`src/rtl/clock_sel_ctrl_synth.sv`:
```
// Glitch-free clock-select controller: gates the downstream clock, settles,
// changes the mux select, settles again and re-enables the clock.
module clock_sel_ctrl_synth #(
  parameter int NUM_CLOCKS    = 2,
  parameter int NUM_CLOCK_SEL = 1,
  parameter int RESET_SEL     = 0,
  parameter int GATE_WAIT     = 4
) (
  input  logic                     clk,
  input  logic                     rst,
  input  logic [NUM_CLOCK_SEL-1:0] sel_req,
  input  logic                     req_valid,
  output logic                     req_ready,
  output logic [NUM_CLOCK_SEL-1:0] clk_sel,
  output logic                     clk_en,
  output logic                     busy,
  output logic                     done,
  output logic                     err
);

  localparam int CNT_W = $clog2(GATE_WAIT + 1);

  localparam logic [2:0] ST_SETTLE   = 3'd0;
  localparam logic [2:0] ST_IDLE     = 3'd1;
  localparam logic [2:0] ST_GATE_OFF = 3'd2;
  localparam logic [2:0] ST_SWITCH   = 3'd3;
  localparam logic [2:0] ST_ACK      = 3'd4;

  localparam logic [CNT_W-1:0]         CNT_LOAD  = CNT_W'(GATE_WAIT);
  localparam logic [CNT_W-1:0]         CNT_ONE   = CNT_W'(1);
  localparam logic [NUM_CLOCK_SEL-1:0] SEL_RST   = NUM_CLOCK_SEL'(RESET_SEL);
  localparam logic [NUM_CLOCK_SEL:0]   SEL_LIMIT = (NUM_CLOCK_SEL + 1)'(NUM_CLOCKS);

  logic [2:0]               state_r;
  logic [2:0]               state_nxt_s;
  logic [CNT_W-1:0]         cnt_r;
  logic [CNT_W-1:0]         cnt_nxt_s;
  logic [NUM_CLOCK_SEL-1:0] sel_lat_r;
  logic [NUM_CLOCK_SEL-1:0] sel_lat_nxt_s;
  logic [NUM_CLOCK_SEL-1:0] clk_sel_nxt_s;
  logic                     clk_en_nxt_s;
  logic                     done_nxt_s;
  logic                     err_nxt_s;
  logic                     accept_s;
  logic                     sel_bad_s;
  logic                     cnt_last_s;

  assign accept_s   = req_valid && (state_r == ST_IDLE);
  assign sel_bad_s  = ({1'b0, sel_req} >= SEL_LIMIT);
  // Each timed state lasts exactly GATE_WAIT cycles: loaded with GATE_WAIT, leaves at 1.
  assign cnt_last_s = (cnt_r <= CNT_ONE);

  // Next-state, counter and next-output decode.
  always_comb begin
    state_nxt_s   = state_r;
    cnt_nxt_s     = cnt_r;
    sel_lat_nxt_s = sel_lat_r;
    clk_sel_nxt_s = clk_sel;
    clk_en_nxt_s  = clk_en;
    done_nxt_s    = 1'b0;
    err_nxt_s     = 1'b0;
    case (state_r)
      ST_SETTLE: begin
        if (cnt_last_s) begin
          state_nxt_s  = ST_IDLE;
          clk_en_nxt_s = 1'b1;
        end else begin
          cnt_nxt_s = cnt_r - CNT_ONE;
        end
      end
      ST_IDLE: begin
        if (!accept_s) begin
          state_nxt_s = ST_IDLE;
        end else if (sel_bad_s) begin
          state_nxt_s = ST_ACK;
          err_nxt_s   = 1'b1;
        end else if (sel_req == clk_sel) begin
          state_nxt_s = ST_ACK;
          done_nxt_s  = 1'b1;
        end else begin
          state_nxt_s   = ST_GATE_OFF;
          clk_en_nxt_s  = 1'b0;
          cnt_nxt_s     = CNT_LOAD;
          sel_lat_nxt_s = sel_req;
        end
      end
      ST_GATE_OFF: begin
        if (cnt_last_s) begin
          state_nxt_s   = ST_SWITCH;
          clk_sel_nxt_s = sel_lat_r;
          cnt_nxt_s     = CNT_LOAD;
        end else begin
          cnt_nxt_s = cnt_r - CNT_ONE;
        end
      end
      ST_SWITCH: begin
        if (cnt_last_s) begin
          state_nxt_s  = ST_IDLE;
          clk_en_nxt_s = 1'b1;
          done_nxt_s   = 1'b1;
        end else begin
          cnt_nxt_s = cnt_r - CNT_ONE;
        end
      end
      ST_ACK: begin
        state_nxt_s = ST_IDLE;
      end
      default: begin
        // Unreachable encodings fall back to a gated, settling state.
        state_nxt_s  = ST_SETTLE;
        cnt_nxt_s    = CNT_LOAD;
        clk_en_nxt_s = 1'b0;
      end
    endcase
  end

  // State and all outputs are registered; reset forces the gated, settling state.
  always_ff @(posedge clk) begin
    if (rst) begin
      state_r   <= ST_SETTLE;
      cnt_r     <= CNT_LOAD;
      sel_lat_r <= SEL_RST;
      clk_sel   <= SEL_RST;
      clk_en    <= 1'b0;
      done      <= 1'b0;
      err       <= 1'b0;
      req_ready <= 1'b0;
      busy      <= 1'b1;
    end else begin
      state_r   <= state_nxt_s;
      cnt_r     <= cnt_nxt_s;
      sel_lat_r <= sel_lat_nxt_s;
      clk_sel   <= clk_sel_nxt_s;
      clk_en    <= clk_en_nxt_s;
      done      <= done_nxt_s;
      err       <= err_nxt_s;
      req_ready <= (state_nxt_s == ST_IDLE);
      busy      <= (state_nxt_s != ST_IDLE);
    end
  end

endmodule

```
`config.mk`:
```
export PLATFORM = ihp-sg13g2
export DESIGN_NAME = clock_sel_ctrl_synth
export DESIGN_NICKNAME = d
export VERILOG_FILES = /design/src/rtl/clock_sel_ctrl_synth.sv
export SDC_FILE = /design/constraint.sdc
export NUM_CORES = 1
export LEC_CHECK = 0
export BUFFER_PORTS_ARGS = -buffer_cell sg13g2_buf_2
export CAP_MARGIN = 30
export CELL_PAD_IN_SITES_DETAIL_PLACEMENT = 0
export CELL_PAD_IN_SITES_GLOBAL_PLACEMENT = 1
export CORE_AREA = 18 18 81 84
export CTS_CLUSTER_DIAMETER = 80
export DETAILED_ROUTE_END_ITERATION = 6
export DIE_AREA = 0 0 99 102
export GPL_TIMING_DRIVEN = 0
export PLACE_DENSITY_LB_ADDON = 0.1
export SETUP_SLACK_MARGIN = 0.5
export SLEW_MARGIN = 10
export SYNTH_ARGS = -nofsm -noshare
export SYNTH_HDL_FRONTEND = slang
export SYNTH_SLANG_ARGS = --single-unit
```
`constraint.sdc`:
```
create_clock -name clk -period 1.15 [get_ports clk]
set_clock_uncertainty 0.05 [all_clocks]
set_input_delay 0.23 -clock clk [delete_from_list [all_inputs] [get_ports clk]]
set_output_delay 0.23 -clock clk [all_outputs]
set_load 0.005 [all_outputs]
```
---- After elaboration in Yosys (flattened, before gate mapping) ----
Index checks and enable logic that the tools add are counted.
storage, ports and cells
  register bits after elaboration ......... 12
  logic and storage cells ................. 50
  RAM bits ................................ 0
  memories kept ........................... 0
  memory bits (read-only) ................. 0
  bits in latches ......................... 0
  output and inout bits ................... 6
cells by class
  equality and inequality tests ........... 11
  reductions and logical operators ........ 8
  div/mod/pow operators ................... 0
  muxes and demuxes ....................... 18
  bitwise operators ....................... 3
  order comparisons ....................... 1
  $mul .................................... 0
  shifts and indexed selects .............. 0
  add/sub/neg operators ................... 1
operator list
  kind                                                                   count
  3-bit 2-to-1 mux                                                       8
  3-bit one-hot mux with 4 select lines                                  2
  4-bit AND reduction                                                    2
  3-bit by 1-bit equality test with 1-bit output, second input constant  2
  3-bit by 2-bit equality test with 1-bit output, second input constant  2
  1-bit 2-to-1 mux                                                       6
  2-bit != test, second input constant                                   3
  2-bit OR reduction                                                     2
  3-bit equality test, second input constant                             1
  3-bit by 1-bit <= comparator with 1-bit output, second input constant  1
  3-bit zero test                                                        1
  3-bit by 1-bit != test with 1-bit output, second input constant        1
  1-bit inverter                                                         3
  1-bit one-hot mux with 3 select lines                                  1
  3-bit AND reduction                                                    1
  3-bit by 1-bit subtractor with 3-bit output, second input constant     1
  2-bit by 1-bit != test with 1-bit output, second input constant        1
  1-bit one-hot mux with 2 select lines                                  1
  2-bit AND reduction                                                    1
  1-bit equality test                                                    1
  1-bit logical AND                                                      1

---- Depth between registers and ports, before layout ----
Gate-level depths: netlist of the first run.
  depth after elaboration ................. 5
  depth in mapped cells ................... 5
  depth with buffers taken out ............ 4

---- Worst setup path after synthesis of the first run ----
No wires, ideal clock.
  kind .................................... in2reg
  from .................................... in sel_req
  to ...................................... reg clk_en
  stages on the path ...................... 4
  slack ................................... 0.224 ns
  path buffers ............................ 0
  data arrival time ....................... 0.757 ns
  required time ........................... 0.981 ns
  cell sequence ........................... xor2_1 > and2_1 > a221oi_1 > and3_1
on the way
  word-level cells in the longest chain between the ends .. 3
RTL lines
  item                           RTL line  source
  from (decl)                    11        input logic [NUM_CLOCK_SEL-1:0] sel_req,
  1-bit equality test            77        end else if (sel_req == clk_sel) begin
  2-bit != test (no line)        --
  4-bit AND reduction (no line)  --
  to (signal assigned)           134       clk_en <= clk_en_nxt_s;
  to (decl)                      15        output logic clk_en,
No other way between the ends.
A chain may end at the register's enable or synchronous reset.

---- Worst setup path in the final report of the first run ----
  from .................................... reg state_r[1]
  to ...................................... reg clk_en
on the way
  word-level cells in the longest chain between the ends .. 4
  elaborated cells between the ends (all ways) .. 14
  those cells by class .................... 7 x eq/ne; 1 x mux; 1 x bitwise; 5 x reduce/logical
RTL lines
  item                                                                        RTL line  source
  from (decl)                                                                 34        logic [2:0] state_r;
  from (signal assigned)                                                      130       state_r <= state_nxt_s;
  3-bit by 2-bit equality test with 1-bit output (tied with other cells)      62        case (state_r)
  2-bit OR reduction (no line) / 1-bit logical AND (equally long branches)    --
  2-bit by 1-bit != test with 1-bit output (no line) (tied with other cells)  --
  4-bit AND reduction (no line)                                               --
Several ways; a longest one is shown, not always the timed one.

==> impl_summary.txt, run 1 <==
----------------------------------------------------
[Global route]
  Metal3 global-route usage ... 0.0479
  Busiest layer in global routing ... Metal2
  Pin count of the biggest net entering global routing ... 9
  Overall routing resource usage ... 0.0330
  Initial antenna violation count ... 0
  Metal2 demand-to-capacity share in global routing ... 0.0879
  Vias in the first global route ... 615
  Total overflow reported by the global router ... 0
  First-pass GRT wire length ... 3.67 mm
  GR Layer Usage Metal4 ... 0

[Critical path]
  Critical setup path kind ... reg -> reg
  Worst-path maximum fanout ... 4
  Setup slack of the most critical reg-to-reg path ... 0.19 ns
  Critical path data arrival time ... 0.97 ns
  Kind of launch point of the worst setup path ... flop
  Crit path launch ... state_r[1]$_SDFF_PP0_
  Required time of the critical path ... 1.16 ns
  Cells on worst reg2reg path ... 5
  Launch instance of the worst register-to-register path ... state_r[1]$_SDFF_PP0_
  Reg-to-reg critical path endpoint ... clk_en$_SDFFE_PP0P_
  Crit. End Element ... flop

[Detailed routing]
  Mean routed wirelength per cell ... 18.4 microns
  Drc violations ... 0
  Violation count after the first detailed-routing iteration ... 42
  Number of optimization iterations in the first detailed-route pass ... 4
  Antenna violation net count after detailed routing ... 0
  Total Routed Length ... 2.29 mm
  DR vias ... 616
  Mean number of vias per cell ... 4.97

[Synth]
  Cells after Synth ... 80
  Synth Warn # ... 1
  Post-synthesis cell area ... 1230 sq um
  Top cells by area, synth ... dfrbpq_1 48%, a21oi_1 4.4%, nand2b_1 4.4%
  Number of library cell types mapped by synthesis ... 25
  Post-synthesis sequential element count ... 12
  Portion of synthesized cell area occupied by the leading cell type ... 0.477
  Dominant register cell in the synthesized netlist ... dfrbpq_1
  Avg Inst Size Synth ... 15.4 sq um
  Cell with the most instances after synthesis ... dfrbpq_1
  Synth area leader ... dfrbpq_1
  Register area share after synthesis ... 0.477

[Hold path]
  Number of cells traversed by the worst hold path ... 2
  Worst Hold Class ... in -> reg
  Hold Path End ... state_r[1]$_SDFF_PP0_
  Hold Startpoint ... rst

[Final layout]
  Final core utilization ... 0.442
  Proportion of layout cells with a drive suffix above 1 ... 0.274
  Area of combinational cells with multiple inputs ... 613 sq um
  Post-Layout Cell Count ... 124
  FILL cells ... 266
  Layout overhead on the synthesized area ... 43.9%
  FF/Latch Area ... 595 sq um
  Number of diodes ... 0
  Nets ... 129

[STA]
  Pins over their fanout limit ... 0
  Tightest slew margin relative to the limit ... 0.927
  Number of hold violations in the final report ... 0
  Max Transition Viols Final ... 0
  Final cycle utilization of the critical path ... 0.833
  Transition at the pin with the smallest max-transition slack ... 0.182 ns
  Unrepaired setup endpoints after global routing ... yes
  Final setup violating endpoints ... 0
  F_max ... 1040 MHz
  Accumulated negative setup slack ... 0 ns
  Min cycle time layout ... 0.958 ns

[Clocking]
  Post-CTS clock slew at the launch and capture registers of the worst setup and hold paths ... 0.07 ns
  CTS tree ... built
  Clock latency on the worst-skew pair ... 0.17 ns
  Maximum number of buffers from clock root to sink ... 2
  Number of clock sinks ... 12
  Clock Root Buffer ... buf_2
  Clock buffer count from CTS ... 3
  Total number of H-tree levels ... 1

[Power]
  Leakage power total ... 148 nW
  Peak supply drop ... 5850 uV
  Cell area power density ... 815 nW/um^2

[Job]
  Reported max-cap violation count ... 0

[Place]
  Port bufs ... 8
  Dpl hpwl ... 1.68 mm
  Placer congestion estimate ... 0.449
  # placed instances ... 103

[Die]
  Number of tap cells inserted ... 0
  Y dimension of the die ... 102 microns
  Die Outline Area ... 10100 sq um
  Core area ... 4010 sq um
  Starting density of the core ... 0.307
  Width of the die ... 99 microns
  Num rows ... 17
  I/O pin cnt ... 10

[Status]
  Status ... finished clean

----------------------------------------------------
state kept, by name, summed over array words and instances (netlist names):
signal	cells
sel_lat_r	1
state_r	3
req_ready	1
cnt_r	3
clk_en	1
busy	1
clk_sel	1
done	1
placed cells by master (no fill, tap or decap):
master | Yosys | final
a21oi_1 | 6 | 5
a21oi_2 | 0 | 1
a221oi_1 | 1 | 1
a22oi_1 | 3 | 3
and2_1 | 2 | 2
and3_1 | 1 | 1
buf_1 | 1 | 17
buf_16 | 0 | 3
buf_2 | 0 | 13
buf_8 | 1 | 3
dfrbpq_1 | 12 | 8
dfrbpq_2 | 0 | 4
inv_1 | 4 | 4
mux2_1 | 1 | 1
nand2_1 | 4 | 3
nand2_2 | 0 | 1
nand2b_1 | 6 | 3
nand2b_2 | 0 | 3
nand3_1 | 4 | 4
nand3b_1 | 2 | 2
nand4_1 | 1 | 1
nor2_1 | 6 | 3
nor2_2 | 0 | 3
nor2b_1 | 6 | 6
nor3_1 | 4 | 2
nor3_2 | 0 | 2
o21ai_1 | 6 | 6
or2_1 | 4 | 4
or4_2 | 1 | 1
tiehi | 1 | 12
tielo | 1 | 1
xor2_1 | 1 | 1
cells by family after synthesis:
group | share of synthesized area
flops | 0.477
mux | 0.0147
buf+inv | 0.0545
simple gates | 0.303
other cells | 0.0118
xor+xnor | 0.0118
compound gates | 0.127
per-stage QoR:
step	cell area [sq um]	worst slack, ns	hold slack (ns)	power, mW
floorplan	1330	0.253	0.233	1.06
global placement	1400	0.0781	0.266	1.17
detailed placement	1430	0.0657	0.267	1.18
CTS	1660	0.179	0.117	1.41
global route	1770	0.139	0.112	1.54
finish	1770	0.192	0.127	1.44
timing repair:
action	4_1_cts	5_1_grt
setup endpoints to repair	17	17
gates resized for setup	13	8
cloned	0	0
setup buffers	10	7
pin swaps	9	11
hold buffers	0	0
how the worst max path moves through the flow:
| stage | end | slack (ns) | depth (start not counted) |
|---|---|---|---|
| finish | clk_en$_SDFFE_PP0P_ | 0.19 | 5 |
| global placement | clk_en$_SDFFE_PP0P_ | 0.08 | 5 |
| detailed placement | clk_en$_SDFFE_PP0P_ | 0.07 | 5 |
| floorplan | clk_en$_SDFFE_PP0P_ | 0.25 | 4 |
| CTS | clk_en$_SDFFE_PP0P_ | 0.18 | 5 |
| global route | clk_en$_SDFFE_PP0P_ | 0.14 | 4 |
cell type report:
class                           count  share of cell area
Buffer                              3              0.0307
Timing Repair Buffer               29               0.203
Tie cell                           13              0.0532
Inverter                            4              0.0123
Clock buffer                        4              0.0194
Multi-Input combinational cell     59               0.346
Sequential cell                    12               0.336
worst max-delay path, stage by stage, from the launching register on:
cell	delay (ns)
dfrbpq_2	0.21
buf_8	0.08
buf_16	0.07
or2_1	0.10
a221oi_1	0.19
and3_1	0.16
report_power, final:
part	internal, mW	switching (mW)	total, mW
Combinational	0.288	0.235	0.524
Clock	0.0620	0.0878	0.150
Sequential	0.712	0.0584	0.771
metal layers:
metal	wire, microns	up-vias
Metal1	-	360
Metal2	1320	239
Metal3	880	17
Metal4	85	0
Metal5	0	-
No activity file was read; power rests on OpenSTA's default activity.
==> inputs of run 2 (changes only) <==
clock period = 0.83 ns   (was 1.15 ns; I/O delays follow)
==> run 2 against run 1 <==
Register-to-register slack got worse by 0.33 ns. Sequential share of layout area rose by 0.45 points. Worst hold slack got worse by 0.056 ns. Highest routed layer unchanged. Flip-flop and latch count did not move. Final area fell by 1.0%. Cell count fell by 0.81%. Fmax fell by 1.5%. The run now ends with setup timing unresolved. Sequential power rose by 39%.
==> impl_summary.txt, run 2 (synthesized netlist as in run 1, its figures left out) <==
----------------------------------------------------
[STA]
  Number of hold violations in the final report ... 0
  Unrepaired setup endpoints after global routing ... yes
  Final cycle utilization of the critical path ... 1.17
  Max Transition Viols Final ... 0
  Min cycle time layout ... 0.972 ns
  Pins over their fanout limit ... 0
  Final setup violating endpoints ... 11
  Final worst slack ... -0.142 ns
  Tightest slew margin relative to the limit ... 0.923
  Transition at the pin with the smallest max-transition slack ... 0.194 ns
  F_max ... 1030 MHz

[Final layout]
  Most common library cell in the layout ignoring fill and taps ... buf_1
  Leading registers by flop count ... cnt_r x3, state_r x3
  Proportion of layout cells with a drive suffix above 1 ... 0.301
  Top library cells by usage in the layout, fill and taps aside ... 15 x buf_1, 13 x buf_2, 12 x tiehi
  Number of diodes ... 0
  Layout overhead on the synthesized area ... 42.4%
  Nets ... 128
  Final core utilization ... 0.438

[Critical path]
  Ordered cell list for the critical path ... buf_8, buf_16, or2_1, a221oi_1, and3_1
  Kind of launch point of the worst setup path ... flop
  Worst-path maximum fanout ... 5
  Critical setup path kind ... reg -> reg
  Required time of the critical path ... 0.84 ns
  Crit path largest cell delay ... 0.21 ns
  Slowest CP cell ... dfrbpq_2
  Critical path data arrival time ... 0.98 ns
  Crit. End Element ... flop

[Global route]
  Pin count of the biggest net entering global routing ... 9
  Total overflow reported by the global router ... 0
  Initial antenna violation count ... 0
  Overall routing resource usage ... 0.0358
  Vias in the first global route ... 621
  First-pass GRT wire length ... 3.90 mm

[Clocking]
  Count of hold buffers inserted by post-cts repair ... 0
  Clock latency on the worst-skew pair ... 0.17 ns
  Maximum number of buffers from clock root to sink ... 2
  Clock Root Buffer ... buf_2
  Total number of H-tree levels ... 1
  Clock buffer count from CTS ... 3
  Number of clock sinks ... 12
  CTS tree ... built
  Post-CTS clock slew at the launch and capture registers of the worst setup and hold paths ... 0.07 ns

[Die]
  Starting density of the core ... 0.307
  Die Outline Area ... 10100 sq um
  I/O pin cnt ... 10
  Y dimension of the die ... 102 microns
  Width of the die ... 99 microns
  Num rows ... 17
  Core area ... 4010 sq um
  Number of tap cells inserted ... 0

[Hold path]
  Worst Hold Class ... in -> reg

[Detailed routing]
  Total Routed Length ... 2.36 mm
  Violation count after the first detailed-routing iteration ... 49
  Antenna violation net count after detailed routing ... 0
  Drc violations ... 0
  Number of optimization iterations in the first detailed-route pass ... 4
  Mean number of vias per cell ... 4.98
  DR vias ... 613
  Mean routed wirelength per cell ... 19.2 microns

[Power]
  Total power of the final layout ... 1.98 mW
  Peak supply drop ... 6990 uV
  Leakage power total ... 149 nW
  Cell area power density ... 1130 nW/um^2

[Place]
  Placer congestion estimate ... 0.454
  Dpl hpwl ... 1.66 mm
  Port bufs ... 8
  Worst-case setup slack after placement ... -0.233 ns

[Status]
  Violated checks ... setup timing
  Status ... finished with violations

[Job]
  Reported max-cap violation count ... 0

----------------------------------------------------
## run 2: cell count changes in the layout (fill, tap and decap cells not counted), sizes merged
| cell | delta |
|---|---|
| buf | -1 |
## run 2: path summary, 6_finish.rpt
check | from | to | slack [ns] | cells past startpoint
max reg2reg | state_r[1]$_SDFF_PP0_ | clk_en$_SDFFE_PP0P_ | -0.14 | 5
min reg2reg | sel_lat_r$_SDFFE_PP0P_ | sel_lat_r$_SDFFE_PP0P_ | 0.29 | 2
min | rst | done$_SDFF_PP0_ | 0.07 | 2
max | state_r[1]$_SDFF_PP0_ | clk_en$_SDFFE_PP0P_ | -0.14 | 5
## run 2: metrics by stage
step	area, sq um	setup TNS [ns]	hold slack [ns]	std cells
after floorplan	1330	-0.0770	0.169	91
after global placement	1400	-1.14	0.268	99
after detailed placement	1430	-1.87	0.263	103
after CTS	1680	-0.943	0.0641	118
after global routing	1750	-1.58	0.0557	123
final	1750	-0.808	0.0705	123
## run 2: worst max-delay path, delay by kind of cell, from the launching register on
| family | cells | cell delay (ns) |
|---|---|---|
| buffers and inverters | 2 | 0.15 |
| and+or+nand+nor | 2 | 0.26 |
| DFF | 1 | 0.21 |
| AOI/OAI and AO/OA | 1 | 0.19 |
## run 2: layout make-up
| cell class | instances | area, sq um |
|---|---|---|
| fillers | 267 | 2260 |
| multi-input cells | 59 | 615 |
| flip-flops and latches | 12 | 597 |
| repair buffers | 28 | 337 |
| tie cells | 13 | 94.3 |
| plain buffers | 3 | 54.4 |
| clock buffers | 4 | 34.5 |
| inverters | 4 | 21.8 |
## run 2: repair_timing
item                                    CTS  global route
pin swaps                                13             8
gates resized for setup                  18             8
cloned                                    0             0
setup buffers                            11             5
endpoints found under the setup margin   17            17
## run 2: where the power goes
part	switching (mW)	internal [mW]	total, mW
Combinational	0.326	0.376	0.702
Clock	0.122	0.0859	0.208
Sequential	0.0766	0.990	1.07
Total	0.524	1.45	1.98
## run 2: routing by layer
| layer | wire length, microns | global-route usage | vias up |
|---|---|---|---|
| Metal4 | 31 | 0 | 0 |
| Metal3 | 924 | 0.0531 | 8 |
| Metal5 | 0 | 0 | - |
| Metal1 | - | - | 352 |
| Metal2 | 1410 | 0.0940 | 253 |
==> inputs of run 3 (changes only) <==
CAP_MARGIN = unset   (was 30)
CORE_AREA = 30 30 93 96   (was 18 18 81 84)
DIE_AREA = 0 0 123 126   (was 0 0 99 102)
RECOVER_POWER = 100   (was unset)
==> run 3 against run 2 <==
The flow still finishes with violations (setup timing). Flip-flop and latch count unchanged. First-iteration DRC count decreased by 43%. Worst setup slack got worse by 0.0053 ns. Critical path depth increased by 1. Power decreased by 0.48%. Via count increased by 6.5%. Utilization decreased by 0.95 points. Global-route usage decreased by 1.3 points. Critical endpoint is now clk_sel$_SDFFE_PP0P_. Highest routed layer unchanged.
==> impl_summary.txt, run 3 (synthesized netlist as in run 1, its figures left out) <==
----------------------------------------------------
[Final layout]
  Most common library cell in the layout ignoring fill and taps ... buf_1
  Nets ... 130
  Post-Layout Cell Count ... 125
  Final core utilization ... 0.428
  Top library cells by usage in the layout, fill and taps aside ... 23 x buf_1, 12 x tiehi, 9 x buf_2
  Proportion of layout cells with a drive suffix above 1 ... 0.232
  Number of diodes ... 0
  Leading registers by flop count ... cnt_r x3, state_r x3
  Layout overhead on the synthesized area ... 39.3%

[Clocking]
  Total number of H-tree levels ... 1
  Maximum number of buffers from clock root to sink ... 2
  Clock latency on the worst-skew pair ... 0.17 ns
  Count of hold buffers inserted by post-cts repair ... 0
  Clock buffer count from CTS ... 3
  Number of clock sinks ... 12
  CTS tree ... built
  Post-CTS clock slew at the launch and capture registers of the worst setup and hold paths ... 0.08 ns
  Clock Root Buffer ... buf_2

[STA]
  Pins over their fanout limit ... 0
  Accumulated negative setup slack ... -1.13 ns
  Tightest slew margin relative to the limit ... 0.926
  Final cycle utilization of the critical path ... 1.18
  Number of hold violations in the final report ... 0
  Final worst slack ... -0.148 ns
  Unrepaired setup endpoints after global routing ... yes
  Transition at the pin with the smallest max-transition slack ... 0.186 ns
  Min cycle time layout ... 0.978 ns
  Minimum hold slack ... 0.0642 ns
  Max Transition Viols Final ... 0
  Final setup violating endpoints ... 12
  F_max ... 1020 MHz

[Die]
  Core area ... 4010 sq um
  Number of tap cells inserted ... 0
  Num rows ... 17
  Starting density of the core ... 0.307
  Die Outline Area ... 15500 sq um
  I/O pin cnt ... 10
  Width of the die ... 123 microns
  Y dimension of the die ... 126 microns

[Critical path]
  Required time of the critical path ... 0.83 ns
  Ordered cell list for the critical path ... buf_8, buf_16, buf_2, nand3_1, mux2_1, nor2b_1
  Critical path data arrival time ... 0.98 ns
  Cell family contributing the most delay on the critical path ... buffers and inverters
  Crit. End Element ... flop
  Depth of the critical timing path with buffers and inverters included ... 6
  Cells on worst reg2reg path ... 6
  Slowest CP cell ... dfrbpq_2
  Worst-path maximum fanout ... 5
  Kind of launch point of the worst setup path ... flop
  Critical setup path kind ... reg -> reg
  Total buffers and inverters traversed by the critical path ... 3
  Crit path largest cell delay ... 0.21 ns

[Detailed routing]
  Total Routed Length ... 2.53 mm
  Uppermost metal layer occupied by signal nets ... Metal4
  Total length of routed Metal3 wires ... 1.02 mm
  Mean number of vias per cell ... 5.22
  Antenna violation net count after detailed routing ... 0
  Violation count after the first detailed-routing iteration ... 28
  DR vias ... 653
  Number of optimization iterations in the first detailed-route pass ... 4
  Metal2 Wirelength ... 1.40 mm
  Drc violations ... 0
  Mean routed wirelength per cell ... 20.2 microns
  Metal4 wire len ... 110 microns

[Global route]
  Vias in the first global route ... 631
  Total overflow reported by the global router ... 0
  First-pass GRT wire length ... 3.97 mm
  Initial antenna violation count ... 0
  Overall routing resource usage ... 0.0227
  Pin count of the biggest net entering global routing ... 9

[Hold path]
  Number of cells traversed by the worst hold path ... 2
  Worst Hold Class ... in -> reg

[Power]
  Peak supply drop ... 8240 uV
  Leakage power total ... 149 nW
  Cell area power density ... 1150 nW/um^2

[Status]
  Status ... finished with violations
  Violated checks ... setup timing

[Job]
  Reported max-cap violation count ... 0

[Place]
  Dpl hpwl ... 1.82 mm
  Placer congestion estimate ... 0.475
  Port bufs ... 8
  Worst-case setup slack after placement ... -0.211 ns
  # placed instances ... 103

----------------------------------------------------
## run 3: worst reg2reg max path, stage delays in order (launching register included)
cell and delay (ns):
dfrbpq_2 0.21, buf_8 0.08, buf_16 0.06, buf_2 0.08
nand3_1 0.12, mux2_1 0.16, nor2b_1 0.09
## run 3: through the flow
| stage | area, sq um | power, mW |
|---|---|---|
| 5_1_grt | 1720 | 2.09 |
| 3_5_place_dp | 1430 | 1.63 |
| 6_report | 1720 | 1.97 |
| 4_1_cts | 1650 | 1.95 |
| 3_3_place_gp | 1400 | 1.62 |
| 2_1_floorplan | 1330 | 1.46 |
## run 3: worst paths after layout
path	start	endpoint	slack (ns)
setup / recovery	state_r[1]$_SDFF_PP0_	clk_sel$_SDFFE_PP0P_	-0.15
hold / removal	rst	done$_SDFF_PP0_	0.06
setup reg to reg	state_r[1]$_SDFF_PP0_	clk_sel$_SDFFE_PP0P_	-0.15
hold reg to reg	sel_lat_r$_SDFFE_PP0P_	sel_lat_r$_SDFFE_PP0P_	0.29
## run 3: area by class of cell
| type | instances | area, sq um |
|---|---|---|
| inverter | 4 | 23.6 |
| timing repair buffer | 30 | 312 |
| sequential | 12 | 597 |
| buffer | 3 | 54.4 |
| tie | 13 | 94.3 |
| fill | 269 | 2290 |
| clock buffer | 4 | 34.5 |
| multi-input combinational | 59 | 601 |
## run 3: repair_timing
item	4_1_cts	5_1_grt
setup buffers	14	4
pin swaps	13	6
endpoints found under the setup margin	17	17
gates resized for setup	15	6
## run 3: layer usage
metal | vias up | GRT usage
Metal1 | 357 | -
Metal2 | 268 | 0.0615
Metal3 | 28 | 0.0331
Metal4 | 0 | 0
Metal5 | - | 0
## run 3: report_power, final
part	internal [mW]	total, mW	switching (mW)
Combinational	0.361	0.698	0.337
Clock	0.0861	0.213	0.127
Sequential	0.988	1.06	0.0674
Total	1.43	1.97	0.531
